File: config.mk
export PLATFORM = ihp-sg13g2
export DESIGN_NAME = bcd_to_binary_seq
export DESIGN_NICKNAME = d
export VERILOG_FILES = /design/src/rtl/bcd_to_binary_seq.sv
export SDC_FILE = /design/constraint.sdc
export NUM_CORES = 1
export LEC_CHECK = 0
export ABC_AREA = 0
export BUFFER_PORTS_ARGS = -buffer_cell sg13g2_buf_2
export CAP_MARGIN = 20
export CORE_ASPECT_RATIO = 0.8
export CORE_MARGIN = 22
export CORE_UTILIZATION = 46
export CTS_CLUSTER_DIAMETER = 50
export DETAILED_ROUTE_END_ITERATION = 8
export PLACE_DENSITY_LB_ADDON = 0.05
export SLEW_MARGIN = 25
export SYNTH_ARGS = -nofsm -noshare
export SYNTH_HDL_FRONTEND = slang
export SYNTH_SLANG_ARGS = --single-unit
File: constraint.sdc
create_clock -name CLOCK_50 -period 0.9 [get_ports CLOCK_50]
set_input_delay 0.18 -clock CLOCK_50 [delete_from_list [all_inputs] [get_ports CLOCK_50]]
set_output_delay 0.18 -clock CLOCK_50 [all_outputs]
set_load 0.01 [all_outputs]
File: src/rtl/bcd_to_binary_seq.sv
`default_nettype none
// ============================================================================
// bcd_to_binary_seq : 3-digit BCD to binary, reverse double-dabble, 1 bit/clk
// Rev 1.0
// ============================================================================
module bcd_to_binary_seq #(
  parameter int BIN_W = 8
) (
  input  logic             CLOCK_50,
  input  logic             reset_n,
  input  logic             start,
  input  logic [1:0]       hundreds,
  input  logic [3:0]       tens,
  input  logic [3:0]       ones,
  output logic             busy,
  output logic             done,
  output logic [BIN_W-1:0] bin,
  output logic             ovf,
  output logic             err
);

  localparam int CNT_W = 4;
  localparam int BCD_W = 10;

  typedef enum logic [1:0] {
    S_IDLE  = 2'd0,
    S_SHIFT = 2'd1,
    S_DONE  = 2'd2
  } state_t;

  state_t           state_q, state_d;
  logic [CNT_W-1:0] cnt_q,   cnt_d;
  logic [BCD_W-1:0] bcd_q,   bcd_d;
  logic [BIN_W-1:0] acc_q,   acc_d;
  logic [BIN_W-1:0] bin_q,   bin_d;
  logic             busy_q,  busy_d;
  logic             done_q,  done_d;
  logic             ovf_q,   ovf_d;
  logic             err_q,   err_d;

  logic             digits_valid;
  logic [BCD_W-1:0] bcd_shr;
  logic [BIN_W-1:0] acc_shr;
  logic [3:0]       tens_adj;
  logic [3:0]       ones_adj;
  logic [BCD_W-1:0] bcd_next;
  logic             last_iter;

  assign digits_valid = (hundreds != 2'd3) && (tens <= 4'd9) && (ones <= 4'd9);

  // Low bit of the ones nibble falls into the top of the binary field.
  assign bcd_shr   = bcd_q >> 1;
  assign acc_shr   = {bcd_q[0], acc_q[BIN_W-1:1]};
  assign tens_adj  = (bcd_shr[7:4] >= 4'd8) ? (bcd_shr[7:4] - 4'd3) : bcd_shr[7:4];
  assign ones_adj  = (bcd_shr[3:0] >= 4'd8) ? (bcd_shr[3:0] - 4'd3) : bcd_shr[3:0];
  assign bcd_next  = {bcd_shr[9:8], tens_adj, ones_adj};
  assign last_iter = (cnt_q == CNT_W'(BIN_W - 1));

  always_comb begin
    state_d = state_q;
    cnt_d   = cnt_q;
    bcd_d   = bcd_q;
    acc_d   = acc_q;
    bin_d   = bin_q;
    busy_d  = busy_q;
    done_d  = 1'b0;
    ovf_d   = ovf_q;
    err_d   = err_q;

    unique case (state_q)
      S_IDLE: begin
        if (start) begin
          if (!digits_valid) begin
            state_d = S_DONE;
            done_d  = 1'b1;
            err_d   = 1'b1;
            ovf_d   = 1'b0;
            bin_d   = '0;
          end else begin
            state_d = S_SHIFT;
            bcd_d   = {hundreds, tens, ones};
            acc_d   = '0;
            cnt_d   = '0;
            busy_d  = 1'b1;
            err_d   = 1'b0;
            ovf_d   = 1'b0;
          end
        end
      end

      S_SHIFT: begin
        bcd_d = bcd_next;
        acc_d = acc_shr;
        cnt_d = cnt_q + 1'b1;
        if (last_iter) begin
          state_d = S_DONE;
          busy_d  = 1'b0;
          done_d  = 1'b1;
          bin_d   = acc_shr;
          // Any value left in the BCD field did not fit in BIN_W bits.
          ovf_d   = (bcd_next != '0);
        end
      end

      S_DONE: begin
        state_d = S_IDLE;
      end

      default: begin
        state_d = S_IDLE;
        busy_d  = 1'b0;
      end
    endcase
  end

  always_ff @(posedge CLOCK_50) begin
    if (!reset_n) begin
      state_q <= S_IDLE;
      cnt_q   <= '0;
      bcd_q   <= '0;
      acc_q   <= '0;
      bin_q   <= '0;
      busy_q  <= 1'b0;
      done_q  <= 1'b0;
      ovf_q   <= 1'b0;
      err_q   <= 1'b0;
    end else begin
      state_q <= state_d;
      cnt_q   <= cnt_d;
      bcd_q   <= bcd_d;
      acc_q   <= acc_d;
      bin_q   <= bin_d;
      busy_q  <= busy_d;
      done_q  <= done_d;
      ovf_q   <= ovf_d;
      err_q   <= err_d;
    end
  end

  assign busy = busy_q;
  assign done = done_q;
  assign bin  = bin_q;
  assign ovf  = ovf_q;
  assign err  = err_q;

endmodule
`default_nettype wire

==> results of run 1 <==
==> per-layer routing <==
| metal | share of wire (%) | track usage, % | vias to the layer above |
|---|---|---|---|
| Metal1 | - | - | 937 |
| Metal2 | 57 | 14.34 | 682 |
| Metal3 | 41 | 8.851 | 18 |
| Metal4 | 1.4 | 0 | 0 |
| Metal5 | 0 | 0 | - |
==> path summary, 6_finish.rpt <==
kind	to	slack, ns	depth (start not counted)
worst max-delay path	bcd_q[0]	-0.08	5
worst min-delay path	acc_q[3]	0.24	4
worst max register to register	bcd_q[0]	-0.08	5
worst min register to register	bin[6]	0.29	2
==> timing repair <==
action / in CTS / in global routing
cloned: 0 / 0
pin swaps: 17 / 14
setup buffers: 8 / 5
gates resized for setup: 17 / 18
setup endpoints to repair: 29 / 34
==> critical path, stage by stage (launching register included) <==
cell and delay [ns]:
dfrbpq_2 0.20, nor2b_2 0.08, nand4_1 0.20, buf_4 0.15
nand2_2 0.07, mux2_1 0.16
==> kinds of logic after synthesis <==
family          after synthesis  synth area share (%)
simple gates                 98                 27.16
compound gates               42                 12.15
flops                        35                 51.03
buf+inv                      18                 5.670
xor+xnor                      5                 2.160
mux                           3                 1.620
other cells                   1                0.2160
==> cell usage after synthesis (2+ instances only) <==
cell	n
or3_1	2
nor3_2	2
and3_1	5
buf_2	4
a221oi_1	3
nor2b_1	3
nand3b_1	4
nand2_1	32
xor2_1	2
a22oi_1	4
nand3_1	11
nor2_1	7
inv_1	4
buf_4	3
a21oi_1	11
buf_1	5
and2_1	6
nand4_1	3
xnor2_1	3
nand2b_1	2
or2_1	4
mux2_1	3
nor3_1	10
o21ai_1	23
and4_1	2
dfrbpq_1	35
==> sequential cells by signal, indices dropped and copies added (netlist names) <==
name,flops
bcd_q,10
bin,8
acc_q,7
cnt_q,4
state_q,2
busy,1
done,1
err,1
ovf,1
==> power by group through the flow <==
stage / Clock [mW] / Sequential [mW] / Combinational [mW]
floorplan: 0 / 2.22 / 0.212
finish: 0.748 / 2.20 / 0.408
global placement: 0 / 2.22 / 0.343
CTS: 0.776 / 2.20 / 0.366
global route: 0.834 / 2.20 / 0.453
detailed placement: 0 / 2.22 / 0.342
==> layout make-up <==
class | count | area, um^2 | share of cell area (%)
repair buffers | 86 | 899.9 | 19.68
tie cells | 35 | 254.0 | 5.556
inverters | 5 | 29.03 | 0.6349
multi-input cells | 148 | 1513 | 33.10
clock buffers | 9 | 130.6 | 2.857
flip-flops and latches | 35 | 1718 | 37.58
clock inverters | 5 | 27.22 | 0.5952
==> cells in the final DEF, fill, tap and decap left out, types with 7 or more instances in the layout <==
cell type,Yosys,layout
buf_8,0,10
inv_1,4,9
buf_4,3,11
nand3_1,11,11
a21oi_1,11,10
nor3_1,10,8
nand2_2,1,10
o21ai_1,23,23
tiehi,1,35
buf_2,4,33
nand2_1,32,23
nor2_1,7,7
buf_1,5,40
dfrbpq_1,35,33
==> metrics by stage <==
| step | instance area, um^2 | utilization (%) |
|---|---|---|
| 3_5_place_dp | 4128 | 57.45 |
| 3_3_place_gp | 4128 | 57.45 |
| 4_1_cts | 4427 | 61.62 |
| 5_1_grt | 4572 | 63.64 |
| 6_report | 4572 | 63.64 |
| 2_1_floorplan | 3607 | - |
==> impl_metrics.ini, run 1 <==
[synth]
synth.distinct_cells = 35
yosysSeqAreaShare_pct = 51.03
ys_top_cells_by_area = dfrbpq_1, nand2_1, o21ai_1
synth_top_area_cell = dfrbpq_1
synth_area_um2 = 3360
synth_top_area_share_pct = 51.03
ys_seq_elements = 35
synthCells = 202
yosys_most_used_dff = dfrbpq_1
synth.avg_cell_area_um2 = 16.63
synth_warnings = 1

[floorplanning]
core-area_um2 = 7185
io-pin-count = 25
taps = 0
dieArea_um2 = 16810
die_height_um = 120.4
die_w_um = 139.6
start_util_pct = 46.77
rows = 20

[timing]
tns_ns = -0.9876
setup_viol = 19
worst_slew_margin_rel_pct = 92.82
hold_viol = 0
finalHoldWorstSlack_ns = 0.2432
drv_fanout = 0
rsz0062_at_grt = yes
fin_crit_sh_pct = 108.9
worst_pin_slew_ns = 0.1800
setup_slack_ns = -0.08017
fin_crit_ns = 0.9802
slew_viol_final = 0
clock_skew_ns = 0.005578
max_freq_ghz = 1.020

[critical_path]
worstPathArrival_ns = 1.08
cp_max_fo = 7
crit_path_end_kind = flop
worstSetupStartpointType = flop
required_ns = 1.00
r2r_start = state_q[1]
worstSetupStartpoint = state_q[1]
crit_type = flop to flop

[clock_tree]
cts_sinks = 35
root_buffer = buf_4
cts_tree = built
clkLatencyLatePin_ns = 0.22
htreeDepth = 3
path_clk_slew_ns = 0.04
cts_made_buffers = 9
clockBufferDepth = 2
cts.hold.buffers_added = 0

[placement]
gp_congestion = 0.4826
place_hpwl_um = 4992
dp_slack_ns = -0.2433
dp_cells = 299
port_buffers = 24

[grt]
grt_pass1_vias = 1787
antenna_found_initial = 0
grt_pass1_wl_um = 10470
grt_max_degree = 9
grt_use_total_pct = 5.605
grt_overflow_total = 0

[worst_hold_path]
hold_start = reset_n
worstHoldPathType = primary input to flop

[pwr]
seqPwrFrac_pct = 65.5
internal_power_mw = 2.765
p_leak_nw = 183.2
cellPowerDensity_nw_per_um2 = 733.3
p_total_mw = 3.353
ir_drop_v = 0.006161
power_switching_uw = 587.6
swShare_pct = 17.53
clkPwrFrac_pct = 22.3
combPwrFrac_pct = 12.2

[drt]
wirelength_um = 6363
drc = 0
wl_metal3_um = 2635
initialDrtViolationCount = 69
via_per_inst = 5.068
first_pass_iters = 5
post_drt_wl_per_cell_um = 19.70
dr_wl_metal4_um = 91
wirelength_metal2_um = 3636
vias = 1637
detail-route-antenna-nets = 0

[layout]
stdcell_count = 323
layout-drive-gt1-share_pct = 24.77
fillerInstances = 404
fin_nets = 333
antenna_cells = 0
syn_to_final_growth_pct = 36.07

[outcome]
status = finished, violations left
violations = negative setup slack

[run]
max-cap-violations = 0
Power figures use the tool's default switching activity.
==> run 2: changes to the inputs <==
==> constraint.sdc (replaced) <==
create_clock -name CLOCK_50 -period 1.2 [get_ports CLOCK_50]
set_input_delay 0.24 -clock CLOCK_50 [delete_from_list [all_inputs] [get_ports CLOCK_50]]
set_output_delay 0.24 -clock CLOCK_50 [all_outputs]
set_load 0.01 [all_outputs]
==> run 2 against run 1 <==
Against the previous run: the run now ends clean; register-to-register slack better by 0.21 ns; core utilization shrank 7.8 points; design area decreased by 12%; sequential share of layout area increased by 5.2 points; hold slack lost 0.0036 ns; sequential cell count unchanged; clock skew decreased by 0.0024 ns; fmax shrank 8.0%; power fell by 28%; via count down 6.3%; critical path type unchanged; largest power group unchanged; highest routed layer unchanged.
==> impl_metrics.ini, run 2 (synthesis gave the netlist of run 1 again) <==
[timing]
hold_viol = 0
fin_crit_ns = 1.066
slew_viol_final = 0
clock_skew_ns = 0.003187
fin_crit_sh_pct = 88.83
rsz0062_at_grt = no
max_freq_ghz = 0.9381
worst_pin_slew_ns = 0.1756
worst_slew_margin_rel_pct = 93.00
setup_viol = 0
drv_fanout = 0

[grt]
grt_max_degree = 9
grt_pass1_vias = 1631
grt_overflow_total = 0
grt_pass1_wl_um = 9777
antenna_found_initial = 0
grt_use_total_pct = 5.288

[layout]
regMostFlops = bcd_q
layout-drive-gt1-share_pct = 15.79
syn_to_final_growth_pct = 19.33
largest_reg_flops = 10
fin_nets = 295
final_area_um2 = 4010
final_cell_mix = dfrbpq_1, tiehi, nand2_1
antenna_cells = 0
stdcell_count = 285

[critical_path]
r2r_start = state_q[1]
crit-reg2reg-capture = bcd_q[0]
slowest_stage = dfrbpq_1
cp_top_family = buffers and inverters
path_buf_inv = 2
cp_max_fo = 8
crit_path_end_kind = flop
r2r_slack_ns = 0.13
critPathMaxStageDelay_ns = 0.22
crit_type = flop to flop
required_ns = 1.30
crit_chain = nand2b_1, buf_1, buf_2, nor2_1, nor3_1, mux2_1
rr_worst_depth = 6
worstSetupStartpointType = flop
worstPathArrival_ns = 1.17

[pwr]
clkPwrFrac_pct = 23.0
internal_power_mw = 2.008
p_leak_nw = 209.7
combPwrFrac_pct = 9.0
cellPowerDensity_nw_per_um2 = 605.4
ir_drop_v = 0.006572
swShare_pct = 17.29
power_switching_uw = 419.7
seqPwrFrac_pct = 68.0

[floorplanning]
die_height_um = 120.4
die_w_um = 139.6
rows = 20
io-pin-count = 25
dieArea_um2 = 16810
taps = 0
core-area_um2 = 7185
start_util_pct = 46.77

[drt]
wirelength_um = 5902
vias = 1534
first_pass_iters = 4
post_drt_wl_per_cell_um = 20.71
via_per_inst = 5.382
detail-route-antenna-nets = 0
drc = 0
initialDrtViolationCount = 81

[clock_tree]
cts_made_buffers = 9
cts.hold.buffers_added = 0
cts_tree = built
clockBufferDepth = 2
htreeDepth = 3
path_clk_slew_ns = 0.04
cts_sinks = 35
postCtsSetupBuffers = 0
root_buffer = buf_4
clkLatencyLatePin_ns = 0.22

[worst_hold_path]
min_to = ovf
worstHoldPathType = primary input to flop
hold_depth = 3
hold_start = reset_n

[run]
max-cap-violations = 0

[placement]
place_area_um2 = 3850
port_buffers = 24
gp_congestion = 0.4881
place_hpwl_um = 4668
dp_cells = 271

[outcome]
status = finished clean
run 2: how the worst max path moves through the flow:
stage	slack [ns]	startpoint	cells past startpoint	to
floorplan	0.22	tens[2]	6	bcd_q[8]
global placement	0.06	tens[2]	6	bin[5]
detailed placement	-0.007	ones[1]	7	cnt_q[1]
CTS	0.07	state_q[1]	6	bcd_q[0]
global route	0.04	state_q[1]	6	bcd_q[0]
finish	0.13	state_q[1]	6	bcd_q[0]
run 2: metal layers:
| metal | part of all wire, % | wire length (um) | GRT usage (%) |
|---|---|---|---|
| Metal2 | 55 | 3241 | 14.08 |
| Metal3 | 43 | 2554 | 7.949 |
| Metal4 | 1.8 | 106 | 0 |
| Metal5 | 0 | 0 | 0 |
run 2: timing repair:
item / 4_1_cts / 5_1_grt
hold endpoints to repair: 0 / 0
resized for setup: 0 / 1
setup endpoints to repair: 0 / 1
run 2: metrics by stage:
step / hold WS, ns / setup TNS, ns / setup WS [ns] / utilization [%] / total power, mW
floorplan: 0.2614 / 0 / 0.2224 / - / 1.825
global route: 0.2366 / 0 / 0.04026 / 55.81 / 2.526
finish: 0.2397 / 0 / 0.1341 / 55.81 / 2.428
detailed placement: 0.2768 / -0.02890 / -0.006972 / 53.59 / 1.887
CTS: 0.2271 / 0 / 0.06501 / 55.78 / 2.451
global placement: 0.2714 / 0 / 0.05540 / 53.59 / 1.885
run 2: cell type report:
class | instances | area (um^2)
Fill cell | 428 | 3175
Sequential cell | 35 | 1715
Multi-Input combinational cell | 148 | 1448
Timing Repair Buffer | 48 | 406.4
Tie cell | 35 | 254.0
Clock buffer | 9 | 130.6
Inverter | 5 | 29.03
Clock inverter | 5 | 27.22
run 2: power groups by stage:
stage                     registers, mW  clock network (mW)  logic (mW)
after CTS                          1.65               0.581       0.219
after detailed placement           1.67                   0       0.217
final                              1.65               0.558       0.218
after global routing               1.65               0.624       0.248
after floorplan                    1.67                   0       0.159
after global placement             1.67                   0       0.215
run 2: worst reg2reg max path: stages, from the launching register on:
cell and delay, ns:
dfrbpq_1 0.22, nand2b_1 0.12, buf_1 0.18, buf_2 0.17, nor2_1 0.05, nor3_1 0.09
mux2_1 0.12
==> run 3: changes to the inputs <==
--- a/config.mk
+++ b/config.mk
@@ -13,6 +13,7 @@
 export CORE_UTILIZATION = 46
 export CTS_CLUSTER_DIAMETER = 50
 export DETAILED_ROUTE_END_ITERATION = 8
+export GPL_TIMING_DRIVEN = 0
 export PLACE_DENSITY_LB_ADDON = 0.05
 export SLEW_MARGIN = 25
 export SYNTH_ARGS = -nofsm -noshare
==> run 3 against run 2 <==
Against the previous run: via count up 3.9%; clock power up 1%; combinational power up 9%; power up 1.2%; critical path depth unchanged; sequential power about the same; cell count up 1.1%; register-to-register slack worse by 0.07 ns.
==> impl_metrics.ini, run 3 (synthesis gave the netlist of run 1 again) <==
[outcome]
status = finished clean

[layout]
final_common_cell = tiehi
regMostFlops = bcd_q
final_cell_mix = tiehi, dfrbpq_1, nand2_1
multiInputGateArea_um2 = 1455
layout-drive-gt1-share_pct = 18.06
antenna_cells = 0
fillerInstances = 399
largest_reg_flops = 10
fin_nets = 298
seq_area_um2 = 1716
utilization_pct = 57.22
syn_to_final_growth_pct = 22.35
final_area_um2 = 4111

[critical_path]
worstPathArrival_ns = 1.23
cp_max_fo = 6
worstSetupStartpoint = cnt_q[1]
crit-reg2reg-capture = ovf
crit_type = flop to flop
worstSetupStartpointType = flop
r2r_start = cnt_q[1]
crit_end = ovf
rr_worst_depth = 6
crit_path_end_kind = flop
required_ns = 1.30
r2r_slack_ns = 0.06

[timing]
fin_crit_sh_pct = 94.72
tns_ns = 0
worst_slew_margin_rel_pct = 90.81
drv_fanout = 0
hold_viol = 0
fin_crit_ns = 1.137
worst_pin_slew_ns = 0.2305
slew_viol_final = 0
clock_skew_ns = 0.004982
max_freq_ghz = 0.8798
setup_viol = 0

[drt]
post_drt_wl_per_cell_um = 22.11
detail-route-antenna-nets = 0
initialDrtViolationCount = 78
via_per_inst = 5.535
drc = 0
vias = 1594
wirelength_um = 6369
first_pass_iters = 5

[pwr]
cellPowerDensity_nw_per_um2 = 597.3
ir_drop_v = 0.005328
p_leak_nw = 210.1

[clock_tree]
path_clk_slew_ns = 0.04
root_buffer = buf_4
cts.hold.buffers_added = 0
htreeDepth = 3
clkLatencyLatePin_ns = 0.23
cts_tree = built
cts_made_buffers = 9
clockBufferDepth = 2
cts_sinks = 35

[grt]
grt_pass1_vias = 1643
grt_pass1_wl_um = 10360
grt_overflow_total = 0
grt_use_total_pct = 5.691
antenna_found_initial = 0
grt_max_degree = 9

[placement]
place_hpwl_um = 4842
port_buffers = 23
place_area_um2 = 3888
gp_congestion = 0.4921

[floorplanning]
dieArea_um2 = 16810
taps = 0
rows = 20
core-area_um2 = 7185
die_height_um = 120.4
die_w_um = 139.6
io-pin-count = 25
start_util_pct = 46.77

[run]
max-cap-violations = 0

[worst_hold_path]
hold_depth = 3
worstHoldPathType = primary input to flop
[run 3: routing by layer]
layer   track usage [%]  wire, um  up-vias  part of all wire, %
Metal1                -         -      866                    -
Metal2            14.66      3421      720                   54
Metal3            8.914      2865        6                   45
Metal4                0        76        2                  1.2
Metal5                0         6        -                0.094
[run 3: timing repair]
action | 4_1_cts | 5_1_grt
setup buffers | 2 | 3
gates resized for setup | 1 | 3
pin swaps | 1 | 3
setup endpoints to repair | 8 | 11
[run 3: where the power goes]
group | internal (mW) | switching [mW]
combinational | 0.104 | 0.133
sequential | 1.63 | 0.0246
clock | 0.287 | 0.279
total | 2.02 | 0.436
[run 3: layout make-up]
| cell class | count | area share (%) |
|---|---|---|
| Timing Repair Buffer | 38 | 8.208 |
| Sequential cell | 35 | 41.75 |
| Inverter | 5 | 0.7061 |
| Tie cell | 35 | 6.178 |
| Buffer | 13 | 3.928 |
| Clock buffer | 9 | 3.177 |
| Clock inverter | 5 | 0.6620 |
| Multi-Input combinational cell | 148 | 35.39 |
[run 3: critical path: stages, from the launching register on]
cell	delay, ns
dfrbpq_1	0.23
nand3_1	0.18
buf_1	0.12
buf_1	0.09
o21ai_1	0.13
nand4_1	0.15
a22oi_1	0.11
[run 3: worst min-delay path by stage]
| stage | start | endpoint | slack (ns) |
|---|---|---|---|
| floorplan | bcd_q[0] | bin[7] | 0.26 |
| global placement | acc_q[4] | bin[3] | 0.27 |
| detailed placement | acc_q[4] | bin[3] | 0.28 |
| CTS | hundreds[0] | bcd_q[8] | 0.25 |
| global route | hundreds[0] | bcd_q[8] | 0.25 |
| finish | hundreds[0] | bcd_q[8] | 0.26 |
[run 3: per-stage QoR]
stage,total power [mW],setup slack (ns),std cells,hold slack (ns)
floorplan,1.825,0.2224,236,0.2614
global placement,1.893,0.05712,259,0.2718
detailed placement,1.902,-0.1041,269,0.2761
CTS,2.469,0.03075,285,0.2450
global route,2.547,-0.003380,288,0.2456
finish,2.456,0.06331,288,0.2555
